<file path="config.mk">
export PLATFORM = ihp-sg13g2
export DESIGN_NAME = adder_result_buffer
export DESIGN_NICKNAME = d
export VERILOG_FILES = /design/src/rtl/adder_result_buffer_pkg.sv /design/src/rtl/adder_result_buffer_fifo_mem.sv /design/src/rtl/adder_result_buffer.sv
export SDC_FILE = /design/constraint.sdc
export NUM_CORES = 1
export LEC_CHECK = 0
export ABC_AREA = 0
export ABC_CLOCK_PERIOD_IN_PS = 1400
export BUFFER_PORTS_ARGS = -buffer_cell sg13g2_buf_2
export CAP_MARGIN = 20
export CORE_UTILIZATION = 57
export DETAILED_ROUTE_END_ITERATION = 10
export PLACE_DENSITY_LB_ADDON = 0.25
export SETUP_SLACK_MARGIN = 0.3
export SLEW_MARGIN = 20
export SYNTH_ARGS = -nofsm -noshare
export SYNTH_HDL_FRONTEND = slang
export SYNTH_SLANG_ARGS = --single-unit
</file>
<file path="constraint.sdc">
create_clock -name clk -period 1.4 [get_ports clk]
set_clock_uncertainty 0.15 [all_clocks]
set_input_delay 0.07 -clock clk [delete_from_list [all_inputs] [get_ports clk]]
set_output_delay 0.07 -clock clk [all_outputs]
set_load 0.05 [all_outputs]
</file>
<file path="src/rtl/adder_result_buffer_pkg.sv">
// Shared types and helpers for the adder result buffer: entry layout, stats width,
// and the zero/parity flag function applied to {carry, sum} at push time.
package adder_result_buffer_pkg;

  localparam int unsigned RESULT_SUM_W  = 2;
  localparam int unsigned STATS_W       = 16;
  localparam int unsigned FLAG_IN_MAX_W = 64;

  typedef struct packed {
    logic                    zero;
    logic                    parity;
    logic                    carry;
    logic [RESULT_SUM_W-1:0] sum;
  } result_entry_t;

  typedef struct packed {
    logic zero;
    logic parity;
  } result_flags_t;

  // Callers zero-extend {carry, sum}; extra zero bits change neither flag.
  function automatic result_flags_t calc_flags(input logic [FLAG_IN_MAX_W-1:0] bits);
    result_flags_t f;
    f.zero   = ~|bits;
    f.parity = ^bits;
    return f;
  endfunction

endpackage

</file>
<file path="src/rtl/adder_result_buffer_fifo_mem.sv">
// Register-array storage for the result FIFO: one synchronous write port and
// one asynchronous read port. Contents are not reset.
module result_fifo_mem #(
  parameter  int unsigned DEPTH = 4,
  parameter  int unsigned WIDTH = 5,
  localparam int unsigned AW    = $clog2(DEPTH)
) (
  input  logic             clk,
  input  logic             wr_en,
  input  logic [AW-1:0]    wr_addr,
  input  logic [WIDTH-1:0] wr_data,
  input  logic [AW-1:0]    rd_addr,
  output logic [WIDTH-1:0] rd_data
);

  logic [WIDTH-1:0] mem_q [DEPTH];

  always_ff @(posedge clk) begin
    if (wr_en) begin
      mem_q[wr_addr] <= wr_data;
    end
  end

  assign rd_data = mem_q[rd_addr];

endmodule

</file>
<file path="src/rtl/adder_result_buffer.sv">
// Buffers {carry_out, sum} results of the ripple adder in a small FIFO with stored
// zero/parity flags and a valid/ready output. ADDER_RESULT_STATS_EN adds push counters.
module adder_result_buffer
  import adder_result_buffer_pkg::*;
#(
  parameter  int unsigned N     = 2,
  parameter  int unsigned DEPTH = 4,
  localparam int unsigned PTR_W = $clog2(DEPTH),
  localparam int unsigned LVL_W = PTR_W + 1
) (
  input  logic             clk,
  input  logic             rst,
  input  logic             in_valid,
  output logic             in_ready,
  input  logic [N-1:0]     in_sum,
  input  logic             in_carry,
  output logic             out_valid,
  input  logic             out_ready,
  output logic [N-1:0]     out_sum,
  output logic             out_carry,
  output logic             out_zero,
  output logic             out_parity,
  output logic [LVL_W-1:0] level
`ifdef ADDER_RESULT_STATS_EN
  ,
  output logic [STATS_W-1:0] result_count,
  output logic [STATS_W-1:0] carry_count
`endif
);

  localparam int unsigned ENTRY_W = N + 3;
  localparam logic [LVL_W-1:0] FULL_LEVEL = LVL_W'(DEPTH);

  logic [PTR_W-1:0]   wr_ptr_q, wr_ptr_d;
  logic [PTR_W-1:0]   rd_ptr_q, rd_ptr_d;
  logic [LVL_W-1:0]   level_q, level_d;
  logic               push, pop;
  result_flags_t      in_flags;
  logic [ENTRY_W-1:0] wr_entry;
  logic [ENTRY_W-1:0] rd_entry;

  // Handshake depends on state only; rst forces in_ready low so nothing is taken during reset.
  assign in_ready  = !rst && (level_q != FULL_LEVEL);
  assign out_valid = (level_q != '0);
  assign push      = in_valid && in_ready;
  assign pop       = out_valid && out_ready;

  assign in_flags = calc_flags(FLAG_IN_MAX_W'({in_carry, in_sum}));
  assign wr_entry = {in_flags.zero, in_flags.parity, in_carry, in_sum};

  always_comb begin
    wr_ptr_d = wr_ptr_q;
    rd_ptr_d = rd_ptr_q;
    level_d  = level_q;
    if (push) begin
      wr_ptr_d = wr_ptr_q + 1'b1;
    end
    if (pop) begin
      rd_ptr_d = rd_ptr_q + 1'b1;
    end
    case ({push, pop})
      2'b10:   level_d = level_q + 1'b1;
      2'b01:   level_d = level_q - 1'b1;
      default: level_d = level_q;
    endcase
  end

  always_ff @(posedge clk) begin
    if (rst) begin
      wr_ptr_q <= '0;
      rd_ptr_q <= '0;
      level_q  <= '0;
    end else begin
      wr_ptr_q <= wr_ptr_d;
      rd_ptr_q <= rd_ptr_d;
      level_q  <= level_d;
    end
  end

  result_fifo_mem #(
    .DEPTH (DEPTH),
    .WIDTH (ENTRY_W)
  ) u_mem (
    .clk     (clk),
    .wr_en   (push),
    .wr_addr (wr_ptr_q),
    .wr_data (wr_entry),
    .rd_addr (rd_ptr_q),
    .rd_data (rd_entry)
  );

  // Storage is never cleared, so outputs are masked to zero while empty.
  assign out_sum    = out_valid ? rd_entry[N-1:0] : '0;
  assign out_carry  = out_valid & rd_entry[N];
  assign out_parity = out_valid & rd_entry[N+1];
  assign out_zero   = out_valid & rd_entry[N+2];
  assign level      = level_q;

`ifdef ADDER_RESULT_STATS_EN
  logic [STATS_W-1:0] result_count_q, result_count_d;
  logic [STATS_W-1:0] carry_count_q, carry_count_d;

  always_comb begin
    result_count_d = result_count_q;
    carry_count_d  = carry_count_q;
    if (push) begin
      result_count_d = result_count_q + 1'b1;
      if (in_carry) begin
        carry_count_d = carry_count_q + 1'b1;
      end
    end
  end

  always_ff @(posedge clk) begin
    if (rst) begin
      result_count_q <= '0;
      carry_count_q  <= '0;
    end else begin
      result_count_q <= result_count_d;
      carry_count_q  <= carry_count_d;
    end
  end

  assign result_count = result_count_q;
  assign carry_count  = carry_count_q;
`endif

endmodule

</file>
==> results.toml, run 1 <==
[worst_setup_path]
r2r-start = "level[0]"
arrival_ps = 970
crit_slowest_cell = "dfrbpq_2"
critPathLaunchType = "flop"
cp.required_ps = 1180
slowest_delay_ps = 280
cp-end-kind = "output pin"
path_class = "reg -> out"
crit_path_max_fanout = 5
path_cells = "mux4_1 -> and2_2 -> buf_8"

[job]
maxCapViolations = 0

[placement]
place_congestion = 0.455
dp_cells = 155
io_buffers = 16
post-dp-hpwl_mm = 2.84
placed_area_sq_mm = 0.00290

[cts]
clk_pin_slew_ps = 60
root_buffer = "buf_2"
clk_latency_ps = 240
cts.path.max_buffers = 2
htree_levels = 3
cts_buffers = 9
cts.sinks = 29
cts_tree = "built"

[yosys]
synth_flop_cell = "dfrbpq_1"
synth_top_cell_area_share_pct = 52.8
yosysWarnings = 1
ys_seq_area_share_pct = 52.8
yosys.area.top_type = "dfrbpq_1"
yosys-top-cells-area = "dfrbpq_1, mux2_1, mux4_1, buf_16, and2_1"
yosys_register_bits = 29
synthTopCellsByCount = "dfrbpq_1, mux2_1, and2_1, nor2_1, mux4_1"
syn_area_sq_mm = 0.00269
avgSynthCellArea_sq_um = 23.4
synth.most_common_cell = "dfrbpq_1"
syn_inst = 115
synth.distinct_cells = 29

[finish]
multi_input_area_sq_mm = 0.00109
seqCellArea_sq_mm = 0.00143
fillerInstances = 177
stdcell_count = 192
synthToLayoutAreaGrowth_pct = 25.1
drive_gt1_share_pct = 22.9
antenna_cells = 0
design_area_sq_mm = 0.00337
final_net_count = 194
final_util_pct = 76.9

[floorplanning]
nWellTaps = 0
rows = 17
ioPinCount = 17
dieArea_sq_mm = 0.0108
fp.dieW_um = 104
start_util_pct = 61.5
die_h_um = 104
core_area_sq_mm = 0.00438

[route]
vias_per_cell = 5.36
detail-route-antenna-nets = 0
route.metal4.wl_um = 168
wl_per_cell_um = 22.9
routed_wl_mm = 4.40
wl_metal3_mm = 1.80
vias = 1030
metal2Wirelength_mm = 2.42
drt_iter0_drc = 67
drt_first_pass_iters = 4
drc = 0

[min_path]
hold_start = "rst"
min_path_type = "in -> reg"

[grt]
grt_busiest_layer = "Metal2"
grt_pass1_vias = 1052
grt_max_degree = 9
grt_util_all_layers_pct = 6.01
gr-usage-metal4_pct = 0
gr-total-overflow = 0
grt_pass1_wl_mm = 6.75
use_metal3_pct = 8.89
antenna_found_initial = 0
grtUsagemetal2_pct = 16.1

[status]
outcome = "completed"

[sta]
final.setup.tns_ps = 0
final_max_slew_viol_count = 0
post-route-period-util_pct = 85.3
fin_crit_ps = 1190
tightest_slew_ps = 256
fmax_ghz = 0.838
rsz0062_at_grt = "yes"
relSlewSlack_pct = 89.8
setup_viol = 0
hold_violations = 0
drv_fanout = 0
worst_hold_slack_ps = 26.7

[pwr]
peakVddDrop_uv = 4920
power_density_mw_per_mm2 = 608
power.leakage_nw = 87.0
## layout make-up
class	count	share of cell area (%)
clock buffer	13	3.28
inverter	4	0.700
clock inverter	3	0.485
timing repair buffer	41	14.6
tie	29	6.25
multi-input combinational	73	32.3
sequential	29	42.4
## timing repair
item | 4_1_cts | 5_1_grt
resized for setup | 15 | 7
setup buffers | 8 | 7
hold buffers | 6 | 0
pin swaps | 5 | 8
setup endpoints to repair | 26 | 25
gates cloned | 0 | 0
endpoints found under the hold margin | 20 | 0
## cells by family after synthesis
family | share of synthesized area, %
buf+inv | 7.28
other cells | 0.270
mux | 21.9
simple gates | 11.8
flops | 52.8
xor+xnor | 2.70
compound gates | 3.30
## layer usage
metal   vias to the layer above  part of all wire [%]
Metal5                        -                  0.16
Metal1                      548                     -
Metal3                       35                    41
Metal4                        2                   3.8
Metal2                      445                    55
## through the flow
stage / setup WS (ps) / power, mW
6_report: 206 / 2.05
5_1_grt: 145 / 2.14
4_1_cts: 194 / 2.05
3_5_place_dp: 183 / 1.65
3_3_place_gp: 228 / 1.64
2_1_floorplan: 62.2 / 1.60
## worst max-delay path, delay by kind of cell (launching register included)
family	cells	cell delay, ps
flip-flops	1	280
multiplexers	1	260
AND/OR/NAND/NOR	1	100
buffers and inverters	1	90
## power by group
| part | switching (mW) | internal [mW] |
|---|---|---|
| clock | 0.198 | 0.164 |
| sequential | 0.0555 | 1.31 |
| combinational | 0.128 | 0.190 |
## sequential cells by signal (all words and copies together) (netlist names), named ones only
| register | flops |
|---|---|
| wr_ptr_q | 2 |
| level | 3 |
| rd_ptr_q | 2 |
| u_mem.mem_q | 20 |
## cell usage in the layout, fill, tap and decap left out, types with 3 or more instances in the layout
| cell | Yosys | layout |
|---|---|---|
| buf_2 | 0 | 21 |
| nand3b_1 | 3 | 3 |
| a21oi_1 | 3 | 3 |
| dfrbpq_1 | 29 | 25 |
| buf_1 | 3 | 18 |
| mux4_1 | 5 | 5 |
| buf_8 | 2 | 6 |
| tiehi | 1 | 29 |
| dlygate4sd3_1 | 0 | 6 |
| inv_1 | 4 | 6 |
| and2_1 | 7 | 5 |
| xnor2_1 | 3 | 3 |
| nor2_1 | 6 | 6 |
| mux2_1 | 22 | 22 |
| dfrbpq_2 | 0 | 4 |
| buf_4 | 1 | 3 |
## final timing paths
check | endpoint | slack [ps] | depth (start not counted)
worst min register to register | u_mem.mem_q[1][3] | 170 | 1
worst max register to register | u_mem.mem_q[2][2] | 230 | 5
worst max-delay path | out_sum[0] | 210 | 3
worst min-delay path | wr_ptr_q[0] | 30 | 4
(Power assumes the default switching activity.)
==> inputs of run 2 (changes only) <==
Settings changed: BUFFER_PORTS_ARGS -buffer_cell sg13g2_buf_2 to -buffer_cell sg13g2_buf_1.
==> run 2 against run 1 <==
  * Worst hold slack worse by 14 ps
  * First-iteration DRC count down 9.0%
  * Wire length up 4.3%
  * Global-route usage up 0.26 points
  * Register-to-register slack about the same
  * Critical path type unchanged
  * Highest routed layer is now Metal4
==> results.toml, run 2 (synthesized netlist as in run 1, its figures left out) <==
[floorplanning]
rows = 17
nWellTaps = 0
die_h_um = 104
ioPinCount = 17
dieArea_sq_mm = 0.0108
fp.dieW_um = 104
core_area_sq_mm = 0.00438
start_util_pct = 61.5

[grt]
grt_util_all_layers_pct = 6.28
grt_pass1_wl_mm = 7.11
antenna_found_initial = 0
gr-total-overflow = 0
grt_max_degree = 9
grt_pass1_vias = 1074

[sta]
drv_fanout = 0
rsz0062_at_grt = "yes"
post-route-period-util_pct = 85.8
relSlewSlack_pct = 89.5
tightest_slew_ps = 263
worst_hold_slack_ps = 12.9
fmax_ghz = 0.832
final_max_slew_viol_count = 0
final.setup.tns_ps = 0
fin_crit_ps = 1200
setup_viol = 0
hold_violations = 0

[route]
drt_iter0_drc = 61
metal2Wirelength_mm = 2.67
wl_per_cell_um = 23.7
vias = 1073
vias_per_cell = 5.53
routed_wl_mm = 4.59
drt_first_pass_iters = 4
wl_metal3_mm = 1.71
detail-route-antenna-nets = 0
drc = 0
route.metal4.wl_um = 205

[placement]
post-dp-hpwl_mm = 2.99
io_buffers = 16
place_congestion = 0.455

[worst_setup_path]
arrival_ps = 980
crit_path_max_fanout = 5
cp.required_ps = 1180
critPathLaunchType = "flop"
path_class = "reg -> out"
cp-end-kind = "output pin"

[pwr]
peakVddDrop_uv = 3250
total_power_mw = 2.05
power_density_mw_per_mm2 = 607
power.leakage_nw = 87.9

[cts]
cts_buffers = 9
cts.sinks = 29
cts.path.max_buffers = 2
root_buffer = "buf_2"
htree_levels = 3
cts_tree = "built"
clk_pin_slew_ps = 50
clk_latency_ps = 230

[finish]
antenna_cells = 0
regMostFlops = "u_mem.mem_q"
final_net_count = 196
drive_gt1_share_pct = 22.2
final_cell_mix = "tiehi, dfrbpq_1, buf_1"
synthToLayoutAreaGrowth_pct = 25.6
layout_commonest_cell = "tiehi"
largest_reg_flops = 20

[job]
maxCapViolations = 0

[status]
outcome = "completed"

[min_path]
min_path_type = "in -> reg"
-- run 2: power breakdown --
| part | internal (mW) | switching (mW) |
|---|---|---|
| clock network | 0.164 | 0.196 |
| logic | 0.188 | 0.139 |
| registers | 1.31 | 0.0564 |
-- run 2: layer usage --
metal	vias up	track usage, %	part of all wire [%]
Metal1	555	-	-
Metal2	475	17.3	58
Metal3	43	8.89	37
Metal4	0	0	4.5
Metal5	-	0	0
-- run 2: worst max-delay path, cell delays in order, from the launching register on --
cell      delay, ps
dfrbpq_2        230
buf_1           110
mux4_1          230
and2_1           80
buf_4           100
-- run 2: worst paths after layout --
check	startpoint	end	slack (ps)	cells past startpoint
worst min register to register	u_mem.mem_q[2][4]	u_mem.mem_q[2][4]	170	1
worst max register to register	level[0]	u_mem.mem_q[1][2]	240	6
worst max-delay path	flop	out_zero	200	4
worst min-delay path	rst	wr_ptr_q[0]	10	3
-- run 2: metrics by stage --
stage | util [%] | instances | instance area (sq um) | setup slack [ps]
after floorplan | - | 143 | 2910 | 62.2
after global placement | 65.6 | 155 | 2870 | 236
after detailed placement | 65.6 | 155 | 2870 | 180
after CTS | 73.4 | 184 | 3220 | 206
after global routing | 77.2 | 194 | 3380 | 136
final | 77.2 | 194 | 3380 | 199
-- run 2: area by class of cell --
class | instances | area [sq um]
sequential | 29 | 1430
multi-input combinational | 73 | 1100
fill | 169 | 998
timing repair buffer | 43 | 497
tie | 29 | 210
clock buffer | 13 | 111
inverter | 4 | 23.6
clock inverter | 3 | 16.3
-- run 2: timing repair --
| item | in CTS | in global routing |
|---|---|---|
| setup endpoints to repair | 27 | 34 |
| pin swaps | 9 | 9 |
| hold endpoints to repair | 13 | 0 |
| setup buffers | 9 | 10 |
| hold buffers | 4 | 0 |
| gates resized for setup | 21 | 15 |
==> inputs of run 3 (changes only) <==
Settings changed: REMOVE_ABC_BUFFERS from default to 1, SLEW_MARGIN 20 to default.
==> run 3 against run 2 <==
  * Die area unchanged
  * Final area shrank 1.4%
  * Worst hold slack improved by 11 ps
==> results.toml, run 3 (synthesized netlist as in run 1, its figures left out) <==
[sta]
final.setup.tns_ps = 0
worst_hold_slack_ps = 24.1
rsz0062_at_grt = "yes"
fin_crit_ps = 1190
setup_viol = 0
drv_fanout = 0
final_max_slew_viol_count = 0
fmax_ghz = 0.837
tightest_slew_ps = 261
relSlewSlack_pct = 89.6
hold_violations = 0
post-route-period-util_pct = 85.3

[finish]
regMostFlops = "u_mem.mem_q"
antenna_cells = 0
synthToLayoutAreaGrowth_pct = 23.8
final_cell_mix = "tiehi, dfrbpq_1, mux2_1, buf_1, buf_2"
drive_gt1_share_pct = 18.9
largest_reg_flops = 20
fillerInstances = 162
stdcell_count = 190
layout_commonest_cell = "tiehi"
final_util_pct = 76.1
final_net_count = 196

[cts]
cts_tree = "built"
cts.path.max_buffers = 2
htree_levels = 3
root_buffer = "buf_2"
cts.sinks = 29
clk_pin_slew_ps = 50
clk_latency_ps = 230
cts_buffers = 9

[floorplanning]
rows = 17
ioPinCount = 17
die_h_um = 104
start_util_pct = 61.5
fp.dieW_um = 104
core_area_sq_mm = 0.00438
nWellTaps = 0
dieArea_sq_mm = 0.0108

[worst_setup_path]
path_class = "reg -> out"
crit_path_max_fanout = 5
path_cells = "mux4_1 -> and2_1 -> buf_4"
arrival_ps = 970
critPathLaunchType = "flop"
cp.depth = 3
cp-end-kind = "output pin"
cp.required_ps = 1180
crit_buf_inv = 1
critPathTopFamily = "flip-flops"
crit_slowest_cell = "dfrbpq_2"
r2r-start = "level[0]"
slowest_delay_ps = 280
reg2regPathDepth = 7

[min_path]
hold_depth = 4
hold_start = "out_ready"
min_path_type = "in -> reg"

[job]
maxCapViolations = 0

[route]
metal2Wirelength_mm = 2.44
route.metal4.wl_um = 238
drt_iter0_drc = 55
routed.top_layer = "Metal4"
wl_metal3_mm = 1.80
drc = 0
vias_per_cell = 5.58
routed_wl_mm = 4.48
wl_per_cell_um = 23.6
detail-route-antenna-nets = 0
drt_first_pass_iters = 4
vias = 1060

[placement]
dp_cells = 156
place_congestion = 0.472
post-dp-hpwl_mm = 3.09
io_buffers = 16

[pwr]
power.leakage_nw = 91.9
power_density_mw_per_mm2 = 600
peakVddDrop_uv = 4910

[grt]
grt_pass1_wl_mm = 6.80
antenna_found_initial = 0
grt_pass1_vias = 1051
grt_util_all_layers_pct = 6.08
grt_max_degree = 9
gr-total-overflow = 0

[status]
outcome = "completed"
-- run 3: cell types whose count changed in the layout (fill, tap and decap cells not counted), sizes merged --
cell,previous run,this run
buf,52,46
dlygate4sd3,4,6
-- run 3: metrics by stage --
stage | power (mW) | worst slack [ps] | area [sq um]
CTS | 2.00 | 165 | 3210
global route | 2.09 | 139 | 3330
detailed placement | 1.64 | 124 | 2870
finish | 2.00 | 206 | 3330
floorplan | 1.57 | -146 | 2720
global placement | 1.63 | 179 | 2870
-- run 3: final timing paths --
kind	to	slack, ps
worst max register to register	u_mem.mem_q[0][2]	230
worst min-delay path	flop	20
worst min register to register	u_mem.mem_q[2][1]	170
worst max-delay path	out_carry	210
-- run 3: tightest hold or removal path, delay by kind of cell --
kind	cells	cell delay, ps
buffers and inverters	1	110
xor gates and xnor gates	1	70
and+or+nand+nor	2	110
-- run 3: layout make-up --
| cell class | instances | area, sq um | area share [%] |
|---|---|---|---|
| flip-flops and latches | 29 | 1430 | 42.8 |
| multi-input cells | 73 | 1090 | 32.6 |
| repair buffers | 43 | 490 | 14.7 |
| tie cells | 29 | 210 | 6.31 |
| clock buffers | 9 | 81.6 | 2.45 |
| inverters | 4 | 21.8 | 0.653 |
| clock inverters | 3 | 16.3 | 0.490 |
-- run 3: power by group --
group / total, mW / switching, mW / internal [mW]
sequential: 1.37 / 0.0591 / 1.31
combinational: 0.309 / 0.129 / 0.179
clock: 0.320 / 0.188 / 0.132
-- run 3: routing by layer --
metal   global-route usage, %  up-vias
Metal1                      -      550
Metal2                   16.4      473
Metal3                   8.62       37
Metal4                  0.410        0
Metal5                      0        -
-- run 3: what timing repair did --
action	in CTS	in global routing
pin swaps	5	9
hold buffers	5	1
endpoints found under the hold margin	17	1
setup endpoints to repair	26	34
resized for setup	24	8
setup buffers	7	9
